==> config.mk <==
export PLATFORM = asap7
export DESIGN_NAME = wavelet_filter_bank
export DESIGN_NICKNAME = d
export VERILOG_FILES = /design/src/rtl/wavelet_pkg.sv /design/src/rtl/wavelet_filter_bank_tap_delay_line.sv /design/src/rtl/wavelet_filter_bank.sv
export SDC_FILE = /design/constraint.sdc
export NUM_CORES = 1
export LEC_CHECK = 0
export BUFFER_PORTS_ARGS = -buffer_cell BUFx4_ASAP7_75t_R
export CORE_ASPECT_RATIO = 1.75
export CORE_MARGIN = 1
export CORE_UTILIZATION = 51
export CORNER = WC
export CTS_BUF_LIST = BUFx16f_ASAP7_75t_R
export DETAILED_ROUTE_END_ITERATION = 7
export GPL_ROUTABILITY_DRIVEN = 0
export MAX_ROUTING_LAYER = M5
export PLACE_DENSITY_LB_ADDON = 0.15
export SYNTH_ARGS = -nofsm -noshare
export SYNTH_HDL_FRONTEND = slang
export SYNTH_SLANG_ARGS = --single-unit
==> constraint.sdc <==
# times in ps, capacitances in fF
create_clock -name i_clk -period 1630 [get_ports i_clk]
set_clock_uncertainty 5 [all_clocks]
set_input_delay 244.5 -clock i_clk [delete_from_list [all_inputs] [get_ports i_clk]]
set_output_delay 244.5 -clock i_clk [all_outputs]
set_load 2 [all_outputs]
==> src/rtl/wavelet_pkg.sv <==
`default_nettype none
// ============================================================================
// Package  : wavelet_pkg
// Brief    : Shared types and sizing helpers for the Haar wavelet filter bank.
// Revision : 1.0 - initial release
// ============================================================================
package wavelet_pkg;

    // Controller states: waiting for a sample, or stepping the MAC engine.
    typedef enum logic [0:0] {
        IDLE = 1'b0,
        MAC  = 1'b1
    } state_t;

    // Width of an index over n items, never less than one bit.
    function automatic int idx_bits(input int n);
        return (n > 1) ? $clog2(n) : 1;
    endfunction

    // Tap count of filter f.
    function automatic int filt_len(input int base_len, input int f);
        return base_len << f;
    endfunction

    // Cycles from sample acceptance until filter f's result is registered.
    function automatic int cum_len(input int base_len, input int f);
        int s;
        s = 0;
        for (int j = 0; j <= f; j++) begin
            s += base_len << j;
        end
        return s;
    endfunction

    // Result width that holds any +/- sum over max_len samples exactly.
    function automatic int res_bits(input int bits, input int max_len);
        return bits + $clog2(max_len);
    endfunction

endpackage
`default_nettype wire

==> src/rtl/wavelet_filter_bank_tap_delay_line.sv <==
`default_nettype none
// ============================================================================
// Module   : tap_delay_line
// Brief    : Shift-enabled sample delay line with a combinational read port.
//            Tap 0 holds the newest sample.
// Revision : 1.0 - initial release
// ============================================================================
module tap_delay_line
    import wavelet_pkg::*;
#(
    parameter int BITS_PER_ELEM = 8,
    parameter int DEPTH         = 32
)(
    input  logic                            i_clk,
    input  logic                            i_rst,
    input  logic                            i_shift,
    input  logic signed [BITS_PER_ELEM-1:0] i_data,
    input  logic [idx_bits(DEPTH)-1:0]      i_addr,
    output logic signed [BITS_PER_ELEM-1:0] o_data
);

    logic signed [BITS_PER_ELEM-1:0] r_line [DEPTH];

    // Shift the chain by one tap whenever a new sample is accepted.
    always_ff @(posedge i_clk) begin
        if (i_rst) begin
            for (int i = 0; i < DEPTH; i++) begin
                r_line[i] <= '0;
            end
        end else if (i_shift) begin
            r_line[0] <= i_data;
            for (int i = 1; i < DEPTH; i++) begin
                r_line[i] <= r_line[i-1];
            end
        end
    end

    assign o_data = r_line[i_addr];

endmodule
`default_nettype wire

==> src/rtl/wavelet_filter_bank.sv <==
`default_nettype none
// ============================================================================
// Module   : wavelet_filter_bank
// Brief    : Multi-scale Haar analyser. Each accepted sample triggers one
//            pass of a shared MAC engine over NUM_FILTERS filters of length
//            BASE_LEN<<f, emitting one tagged result and detect flag per scale.
// Revision : 1.0 - initial release
// ============================================================================
module wavelet_filter_bank
    import wavelet_pkg::*;
#(
    parameter int BITS_PER_ELEM = 8,
    parameter int NUM_FILTERS   = 4,
    parameter int BASE_LEN      = 4,
    parameter int MAX_LEN       = BASE_LEN << (NUM_FILTERS - 1),
    parameter int RES_BITS      = res_bits(BITS_PER_ELEM, MAX_LEN),
    parameter int THRESHOLD     = 64
)(
    input  logic                               i_clk,
    input  logic                               i_rst,
    input  logic                               i_valid,
    input  logic signed [BITS_PER_ELEM-1:0]    i_value,
    output logic                               o_ready,
    output logic                               o_valid,
    output logic [idx_bits(NUM_FILTERS)-1:0]   o_filter_idx,
    output logic signed [RES_BITS-1:0]         o_result,
    output logic [NUM_FILTERS-1:0]             o_detect
);

    localparam int c_k_w = idx_bits(MAX_LEN);
    localparam int c_f_w = idx_bits(NUM_FILTERS);
    localparam logic [c_f_w-1:0]  c_last_f = c_f_w'(NUM_FILTERS - 1);
    localparam logic [RES_BITS:0] c_thresh = (RES_BITS + 1)'(THRESHOLD);

    state_t                          r_state;
    logic [c_k_w-1:0]                r_k;
    logic [c_f_w-1:0]                r_f;
    logic signed [RES_BITS-1:0]      r_acc;
    logic                            r_ready;
    logic                            r_valid;
    logic [c_f_w-1:0]                r_filter_idx;
    logic signed [RES_BITS-1:0]      r_result;
    logic [NUM_FILTERS-1:0]          r_detect;

    logic                            w_accept;
    logic signed [BITS_PER_ELEM-1:0] w_tap;
    logic [c_k_w-1:0]                w_last;
    logic [c_k_w-1:0]                w_half;
    logic signed [RES_BITS-1:0]      w_ext;
    logic signed [RES_BITS-1:0]      w_term;
    logic signed [RES_BITS-1:0]      w_sum;
    logic signed [RES_BITS:0]        w_sum_wide;
    logic [RES_BITS:0]               w_mag;
    logic                            w_hit;

    assign w_accept = i_valid & r_ready;

    tap_delay_line #(
        .BITS_PER_ELEM (BITS_PER_ELEM),
        .DEPTH         (MAX_LEN)
    ) u_tap_delay_line (
        .i_clk   (i_clk),
        .i_rst   (i_rst),
        .i_shift (w_accept),
        .i_data  (i_value),
        .i_addr  (r_k),
        .o_data  (w_tap)
    );

    // Current filter geometry, next accumulator value and its threshold test;
    // the magnitude is taken one bit wider so negating the most negative sum
    // cannot wrap.
    always_comb begin
        w_last     = c_k_w'(filt_len(BASE_LEN, int'(r_f)) - 1);
        w_half     = c_k_w'(filt_len(BASE_LEN, int'(r_f)) / 2);
        w_ext      = {{(RES_BITS - BITS_PER_ELEM){w_tap[BITS_PER_ELEM-1]}}, w_tap};
        w_term     = (r_k < w_half) ? w_ext : -w_ext;
        w_sum      = r_acc + w_term;
        w_sum_wide = {w_sum[RES_BITS-1], w_sum};
        w_mag      = w_sum_wide[RES_BITS] ? unsigned'(-w_sum_wide) : unsigned'(w_sum_wide);
        w_hit      = (w_mag > c_thresh);
    end

    // Controller: accept a sample in IDLE, then one MAC term per cycle,
    // publishing each filter's sum on its final term.
    always_ff @(posedge i_clk) begin
        if (i_rst) begin
            r_state      <= IDLE;
            r_k          <= '0;
            r_f          <= '0;
            r_acc        <= '0;
            r_ready      <= 1'b1;
            r_valid      <= 1'b0;
            r_filter_idx <= '0;
            r_result     <= '0;
            r_detect     <= '0;
        end else begin
            r_valid <= 1'b0;
            case (r_state)
                IDLE: begin
                    if (w_accept) begin
                        r_state <= MAC;
                        r_k     <= '0;
                        r_f     <= '0;
                        r_acc   <= '0;
                        r_ready <= 1'b0;
                    end
                end
                MAC: begin
                    if (r_k == w_last) begin
                        r_result      <= w_sum;
                        r_filter_idx  <= r_f;
                        r_valid       <= 1'b1;
                        r_detect[r_f] <= w_hit;
                        r_acc         <= '0;
                        r_k           <= '0;
                        if (r_f == c_last_f) begin
                            r_state <= IDLE;
                            r_ready <= 1'b1;
                        end else begin
                            r_f <= r_f + c_f_w'(1);
                        end
                    end else begin
                        r_acc <= w_sum;
                        r_k   <= r_k + c_k_w'(1);
                    end
                end
                default: begin
                    r_state <= IDLE;
                    r_ready <= 1'b1;
                end
            endcase
        end
    end

    assign o_ready      = r_ready;
    assign o_valid      = r_valid;
    assign o_filter_idx = r_filter_idx;
    assign o_result     = r_result;
    assign o_detect     = r_detect;

endmodule
`default_nettype wire
==> results.toml, run 1 <==
[setup_path]
cpPeakStageDelay_ps = 137
path_common_cell = "AO21x1"
r2r_setup_slack_ps = 283
worstSetupPathType = "register to register"
reg2reg_to = "o_detect[3]"
worstPathBufferInverterCount = 3
slowest_stage = "DFFHQNx2"
reg2reg_depth = 22
required_ps = 1715
worstSetupStartpointType = "register"
crit_arrival_ps = 1433
critical_path.top_delay_family = "compound AO/OA/AOI/OAI gates"
crit_chain = "INVx2 > BUFx2 > OA211x2 > NOR3x1 > OA33x2 > AO21x1 > XNOR2x2 > FAx1 > INVx1 > FAx1 > OR2x2 > AO21x1 > OA211x2 > AND5x1 > MAJx2 > MAJx2 > AO21x1 > XNOR2x2 > OR4x1 > OR4x1 > OA21x2 > AO22x2"
cp_max_fo = 39
end_kind = "register"

[layout]
drive_gt1_share_pct = 23.32
nNetsFinal = 1461
antenna_cells = 0
instances_no_fill = 1658
area_growth_pct = 2.970
fill_cells = 2090

[sta]
fin_crit_sh_pct = 82.66
drv_slew = 0
tightestPinTransition_ps = 278.3
max_freq_ghz = 0.7422
relSlewSlack_pct = 13.02
finalSetupViolCount = 0
rsz0062_at_grt = "false"
setup_tns_ps = 0
min_period_ps = 1347
hold_viol_final = 0

[placement]
port_buffers = 31
post-dp-hpwl_um = 2644
dp_cells = 1629

[clock_tree]
clockBufferDepth = 3
cts_hold_buf = 0
clock-root-buffer = "BUFx16f"
cts_buffers = 17
cts_sinks = 303
cts_resized = 0
clk_latency_ps = 98
htree_levels = 1
postCtsSetupBuffers = 0
path_clk_slew_ps = 23
cts_tree = "built"

[power]
p_clk_share_pct = 33.7
swShare_pct = 26.27
p_int_uw = 254.7
power_density_nw_per_um2 = 1560
pwr-share-comb_pct = 15.1
ir_drop_mv = 1.399
p_leak_uw = 2.833
power.switching_uw = 91.79
power_frac_seq_pct = 51.2

[synthesis]
syn_area_um2 = 217.4
netlist_instances = 1511
postSynthAreaPerCell_um2 = 0.1439
ys.flop_type = "DFFHQNx1"
synth-adder-area-share_pct = 0.4291
yosysSeqAreaShare_pct = 40.63
synth_comb_area_leader = "compound AO/OA/AOI/OAI gates"
synth_simple_gate_area_share_pct = 17.25
ys_ff_latch = 303
yosysWarnings = 1
synth_xor_area_share_pct = 2.012
synth_nets = 1524
async_flop_share_pct = 0
synth-compound-area-share_pct = 31.25
ys_types = 41

[detailed_routing]
ant_nets = 0
drtIter0Drc = 428
drc = 0
drt-total-wl_um = 3870
wl_per_cell_um = 2.334
first_pass_iters = 4
viasPerCell = 7.987
num_vias = 13240

[grt]
grt_pass1_wl_um = 6216
grt_pass1_vias = 12580
grt_max_degree = 69
track_usage_pct = 11.73
grt_overflow_total = 0

[floorplan]
rows = 100
die_height_um = 29.31
die_x_um = 17.61
start_util_pct = 51.78
fp.dieArea_um2 = 516.2
ios = 32
core_area_um2 = 419.9

[worst_hold_path]
min_to = "u_tap_delay_line.r_line[31][4]"
hold_depth = 1
hp-class = "register to register"
hp-start = "u_tap_delay_line.r_line[31][4]"

[run_status]
status = "finished clean"

[run]
drv_cap = 0
-- cell families (layout without fill, tap and decap cells) --
family / Yosys count / count (layout)
adders and majority gates: 6 / 6
DFF: 303 / 303
AOI/OAI and AO/OA: 499 / 499
and+or+nand+nor: 384 / 384
xor gates and xnor gates: 27 / 27
buffers and inverters: 292 / 239
-- cells in the mapped netlist, types with 5 or more instances --
library cell | n | area share (%)
BUFx2 | 116 | 3.9
AO33x2 | 28 | 1.9
NOR2x1 | 10 | 0.40
OA33x2 | 12 | 0.80
XNOR2x2 | 21 | 1.5
AOI211x1 | 5 | 0.40
OR4x1 | 11 | 0.52
BUFx12f | 6 | 0.72
OA211x2 | 114 | 6.1
OR2x2 | 8 | 0.32
OAI22x1 | 270 | 18
NAND2x1 | 193 | 7.8
NOR3x1 | 48 | 3.5
INVx1 | 155 | 3.1
OR3x1 | 63 | 2.5
AND3x1 | 6 | 0.24
AO21x1 | 19 | 0.76
OA21x2 | 16 | 0.75
AND4x1 | 8 | 0.38
OAI21x1 | 10 | 0.54
AOI21x1 | 7 | 0.38
BUFx3 | 10 | 0.40
DFFHQNx1 | 303 | 41
AND2x2 | 32 | 1.3
-- worst max-delay path by stage --
stage | startpoint | endpoint | slack (ps) | cells past startpoint
6_report | register | o_detect[3] | 283 | 22
5_1_grt | register | o_detect[3] | 231 | 22
4_1_cts | register | o_detect[3] | 282 | 22
3_5_place_dp | register | o_detect[3] | 290 | 22
3_3_place_gp | register | o_detect[3] | 302 | 22
2_1_floorplan | register | o_detect[3] | 439 | 22
-- per-layer routing --
layer  routed length, µm  track usage (%)  vias to the layer above  part of all wire (%)
M1                     -                -                     5319                     -
M2                  1454            19.22                     7548                    38
M3                  2215            21.37                      339                    57
M4                   147            1.038                       36                   3.8
M5                    52            1.390                        0                   1.3
M6                     0                -                        0                     0
M7                     0                -                        -                     0
-- through the flow --
step                      hold slack (ps)  setup slack [ps]  cell area [µm²]  utilization (%)  total power (µW)
after floorplan                     70.51             439.4            217.4                -             233.3
after global placement              72.56             301.5            217.4            51.77             237.2
after detailed placement            72.89             289.7            217.4            51.77             237.5
final                               73.16             282.6            223.9            53.32             349.4
after global routing                76.95             230.8            223.9            53.32             359.2
after CTS                           73.76             282.4            223.9            53.32             351.8
-- final cells by class --
class | count | area, µm² | share of cell area (%)
multi-input cells | 916 | 110.8 | 49.48
flip-flops and latches | 303 | 88.43 | 39.49
inverters | 155 | 6.838 | 3.054
well taps | 200 | 5.832 | 2.605
repair buffers | 55 | 5.526 | 2.468
clock buffers | 17 | 5.453 | 2.435
clock inverters | 12 | 1.050 | 0.4688
-- power by group through the flow --
stage / sequential [µW] / combinational [µW] / clock (µW)
3_5_place_dp: 185 / 52.7 / 0
6_report: 179 / 52.8 / 118
2_1_floorplan: 184 / 49.5 / 0
5_1_grt: 179 / 55.2 / 125
3_3_place_gp: 185 / 52.4 / 0
4_1_cts: 179 / 52.9 / 120
-- sequential cells by signal, summed over array words and instances (netlist names), named ones only --
register and flops:
o_result 13, u_tap_delay_line.r_line 256, r_state 1, r_f 2, o_valid 1, o_filter_idx 2
r_acc 13, r_k 5, o_detect 4, o_ready 1
-- cells in the final DEF (no fill, tap or decap), types with 5 or more instances in the layout --
cell / count
NAND2x1: 193
AND4x1: 8
OAI22x1: 270
DFFHQNx1: 300
OA21x2: 16
AO21x1: 18
OA211x2: 114
BUFx2: 10
BUFx4: 31
OAI21x1: 10
OA33x2: 12
INVx1: 153
BUFx5: 8
NOR2x1: 10
AO33x2: 28
AOI211x1: 5
XNOR2x2: 21
INVx2: 9
OR4x1: 11
AND3x1: 6
AOI21x1: 7
NOR3x1: 48
OR3x1: 63
AND2x2: 32
OR2x2: 8
BUFx16f: 17
No activity file was read; power rests on OpenSTA's default activity.
==> run 2, diff against run 1 <==
==> constraint.sdc (replaced) <==
# times in ps, capacitances in fF
create_clock -name i_clk -period 1230 [get_ports i_clk]
set_clock_uncertainty 5 [all_clocks]
set_input_delay 184.5 -clock i_clk [delete_from_list [all_inputs] [get_ports i_clk]]
set_output_delay 184.5 -clock i_clk [all_outputs]
set_load 2 [all_outputs]
==> results.toml, run 2 (same netlist as run 1, synthesis figures left out) <==
[layout]
largest_reg_flops = 256
finalInstanceArea_um2 = 226.0
nNetsFinal = 1474
seq_area_um2 = 88.43
drive_gt1_share_pct = 23.81
final_common_cell = "DFFHQNx1"
antenna_cells = 0
final_cell_mix = "DFFHQNx1 (300), OAI22x1 (270), NAND2x1 (193), INVx1 (155), OA211x2 (114)"
top_register = "u_tap_delay_line.r_line"
instances_no_fill = 1670
fill_cells = 2095
area_growth_pct = 3.943
multi_input_area_um2 = 110.8

[detailed_routing]
first_pass_iters = 6
num_vias = 13330
drtIter0Drc = 341
drt-total-wl_um = 3938
ant_nets = 0
viasPerCell = 7.981
drc = 0
wl_per_cell_um = 2.358

[sta]
min_period_ps = 1180
setup_tns_ps = 0
rsz0062_at_grt = "false"
relSlewSlack_pct = -8.849
drv_slew = 35
finalSetupViolCount = 0
timing.hold.ws_ps = 73.52
tightestPinTransition_ps = 348.3
hold_viol_final = 0
fin_crit_sh_pct = 95.92
setup_ws_ps = 50.24
max_freq_ghz = 0.8476

[power]
ir_drop_mv = 1.884
power_density_nw_per_um2 = 2117
p_leak_uw = 2.887

[clock_tree]
path_clk_slew_ps = 23
htree_levels = 1
cts_resized = 0
cts_hold_buf = 0
postCtsSetupBuffers = 0
cts_tree = "built"
cts_sinks = 303
cts_buffers = 17
clock-root-buffer = "BUFx16f"
clk_latency_ps = 98
clockBufferDepth = 3

[setup_path]
cpPeakStageDelay_ps = 132
crit_chain = "BUFx6f > NAND2x1 > OA211x2 > NOR3x1 > OA33x2 > AND2x2 > XNOR2x2 > FAx1 > INVx1 > FAx1 > BUFx2 > OR4x1 > OA211x2 > AND5x1 > MAJx2 > MAJx2 > AO21x1 > NAND2x1 > OA21x2 > XNOR2x2 > OR4x1 > OA21x2 > AO22x2"
reg2reg_depth = 23
required_ps = 1314
worstPathBufferInverterCount = 3
worstSetupPathType = "register to register"
crit_arrival_ps = 1264
cp_num_cells = 23
cp_max_fo = 25
slowest_stage = "DFFHQNx3"
end_kind = "register"
critical_path.top_delay_family = "compound AO/OA/AOI/OAI gates"
worstSetupStartpointType = "register"

[floorplan]
rows = 100
fp.dieArea_um2 = 516.2
core_area_um2 = 419.9
start_util_pct = 51.78
ios = 32
die_x_um = 17.61
die_height_um = 29.31

[placement]
port_buffers = 31
place_ws_ps = 60.60
dp_cells = 1642
detailed_place.area_um2 = 218.6
post-dp-hpwl_um = 2695

[worst_hold_path]
hp-class = "register to register"
hold_depth = 1

[grt]
grt_max_degree = 79
track_usage_pct = 11.98
grt_pass1_wl_um = 6345
grt_pass1_vias = 12620
grt_overflow_total = 0

[run_status]
violations = "slew limit"
status = "finished with violations"

[run]
drv_cap = 0
[run 2: area by class of cell]
cell class                 instances  share of cell area (%)
timing repair buffer              68                   2.993
sequential                       303                   39.12
tap                              200                   2.580
inverter                         155                   3.025
multi-input combinational        916                   49.01
clock buffer                      21                   2.980
clock inverter                     7                  0.2838
[run 2: where the power goes]
part	switching [µW]	internal (µW)
clock	78.2	93.2
combinational	41.3	27.6
sequential	2.51	233
[run 2: path summary, 6_finish.rpt]
check                           slack, ps                             end                           start
worst max-delay path                   50                     o_detect[3]                        register
worst min-delay path                   74  u_tap_delay_line.r_line[31][4]  u_tap_delay_line.r_line[31][4]
worst max register to register         50                     o_detect[3]                        register
worst min register to register         74  u_tap_delay_line.r_line[31][4]  u_tap_delay_line.r_line[31][4]
[run 2: layer usage]
metal	share of wire, %	up-vias	track usage (%)	wire length [µm]
M7	0	-	-	0
M3	58	308	21.92	2273
M4	3.7	27	1.076	147
M6	0	0	-	0
M5	1.2	0	1.297	48
M2	37	7650	19.60	1468
M1	-	5343	-	-
[run 2: through the flow]
step	util, %	power (µW)
after global placement	52.07	314.6
after global routing	53.83	490.8
after floorplan	-	308.2
after CTS	53.83	481.9
after detailed placement	52.07	314.9
final	53.83	478.4
==> run 3, diff against run 2 <==
==> constraint.sdc (replaced) <==
# times in ps, capacitances in fF
create_clock -name i_clk -period 950 [get_ports i_clk]
set_clock_uncertainty 5 [all_clocks]
set_input_delay 142.5 -clock i_clk [delete_from_list [all_inputs] [get_ports i_clk]]
set_output_delay 142.5 -clock i_clk [all_outputs]
set_load 2 [all_outputs]
==> results.toml, run 3 (same netlist as run 1, synthesis figures left out) <==
[run_status]
violations = "setup timing"
status = "finished with violations"

[detailed_routing]
route.m4.wl_um = 182
wl_per_cell_um = 2.129
viasPerCell = 7.503
drc = 0
wl_m3_um = 2299
first_pass_iters = 4
ant_nets = 0
drtIter0Drc = 347
wl_m2_um = 1497
drt-total-wl_um = 4022
num_vias = 14170

[clock_tree]
path_clk_slew_ps = 24
cts_buffers = 17
htree_levels = 1
cts_sinks = 303
cts_tree = "built"
clockBufferDepth = 3
clk_latency_ps = 99
cts_hold_buf = 0
clock-root-buffer = "BUFx16f"

[grt]
grt_pass1_vias = 13470
grt_pass1_wl_um = 6514
grt_overflow_total = 0
track_usage_pct = 12.23
grt_max_degree = 81

[layout]
largest_reg_flops = 256
top_register = "u_tap_delay_line.r_line"
final_common_cell = "DFFHQNx1"
area_growth_pct = 12.03
final_cell_mix = "DFFHQNx1 (300), OAI22x1 (270), BUFx2 (198), NAND2x1 (191), INVx1 (152)"
nNetsFinal = 1692
antenna_cells = 0
drive_gt1_share_pct = 34.04

[floorplan]
rows = 100
start_util_pct = 51.78
ios = 32
fp.dieArea_um2 = 516.2
core_area_um2 = 419.9
die_height_um = 29.31
die_x_um = 17.61

[setup_path]
cpPeakStageDelay_ps = 119
worstSetupStartpointType = "register"
slowest_stage = "DFFHQNx3"
crit_chain = "BUFx12f > BUFx12f > BUFx10 > NAND2x1 > OA211x2 > NOR3x1 > OA33x2 > NAND2x2 > XNOR2x2 > FAx1 > BUFx3 > OR2x2 > OA31x2 > AND5x1 > MAJx2 > MAJx2 > AO21x1 > XNOR2x2 > OR4x1 > OR4x1 > OA21x2 > AO22x2"
cp_max_fo = 40
crit_arrival_ps = 1238
required_ps = 1036
worstSetupPathType = "register to register"
end_kind = "register"

[sta]
timing.hold.ws_ps = 72.52
tightestPinTransition_ps = 261.6
fin_crit_sh_pct = 121.2
setup_ws_ps = -201.8
drv_slew = 0
min_period_ps = 1152
hold_viol_final = 0
finalSetupViolCount = 20
max_freq_ghz = 0.8682
relSlewSlack_pct = 18.24
rsz0062_at_grt = "true"

[worst_hold_path]
hp-class = "register to register"

[placement]
post-dp-hpwl_um = 2821
port_buffers = 31

[power]
ir_drop_mv = 2.549
p_leak_uw = 3.309
power_density_nw_per_um2 = 2512
power.total_uw = 612.0

[run]
drv_cap = 0
run 3: cell count changes in the layout (fill, tap and decap cells not counted), sizes merged:
cell and delta:
BUF +214, INV +5
run 3: path summary, 6_finish.rpt:
path,slack (ps),start,end,cells after the start
setup / recovery,-202,register,o_detect[3],22
hold / removal,73,u_tap_delay_line.r_line[31][0],u_tap_delay_line.r_line[31][0],1
setup reg to reg,-202,register,o_detect[3],22
hold reg to reg,73,u_tap_delay_line.r_line[31][0],u_tap_delay_line.r_line[31][0],1
run 3: cell type report:
class,count,area (µm²)
clock inverter,12,1.094
tap,200,5.832
fill,2114,176.3
inverter,155,6.838
timing repair buffer,286,24.77
clock buffer,17,5.453
multi-input combinational,916,111.2
sequential,303,88.43
run 3: report_power, final:
group,switching [µW],internal [µW]
combinational,57.0,44.6
sequential,2.70,301
clock,102,101
total,162,447
run 3: what timing repair did:
| item | CTS | global route |
|---|---|---|
| setup buffers | 5 | 1 |
| cloned | 3 | 3 |
| pin swaps | 3 | 6 |
| gates resized for setup | 19 | 15 |
| endpoints found under the setup margin | 21 | 20 |
run 3: per-stage QoR:
| step | util, % | TNS, ps | cell area, µm² | std cells | worst slack [ps] |
|---|---|---|---|---|---|
| 6_report | 58.01 | -2573 | 243.6 | 1889 | -201.8 |
| 5_1_grt | 58.01 | -2869 | 243.6 | 1889 | -217.6 |
| 4_1_cts | 57.78 | -2335 | 242.6 | 1885 | -190.3 |
| 3_5_place_dp | 55.77 | -2722 | 234.2 | 1848 | -196.3 |
| 3_3_place_gp | 55.77 | -2537 | 234.2 | 1848 | -185.9 |
| 2_1_floorplan | - | -1356 | 218.1 | 1511 | -164.6 |
run 3: per-layer routing:
layer	GRT usage, %	share of wire (%)	vias to the layer above
M1	-	-	5780
M2	20.39	37	7981
M3	22.19	57	386
M4	1.076	4.5	27
M5	1.205	1.1	0
M6	-	0	0
M7	-	0	-
run 3: critical path: cells and delay by family, from the launching register on:
family / cells / cell delay, ps
buffers and inverters: 4 / 166
xor gates and xnor gates: 2 / 121
AOI/OAI and AO/OA: 6 / 287
adders and majority gates: 3 / 136
DFF: 1 / 119
and+or+nand+nor: 7 / 280
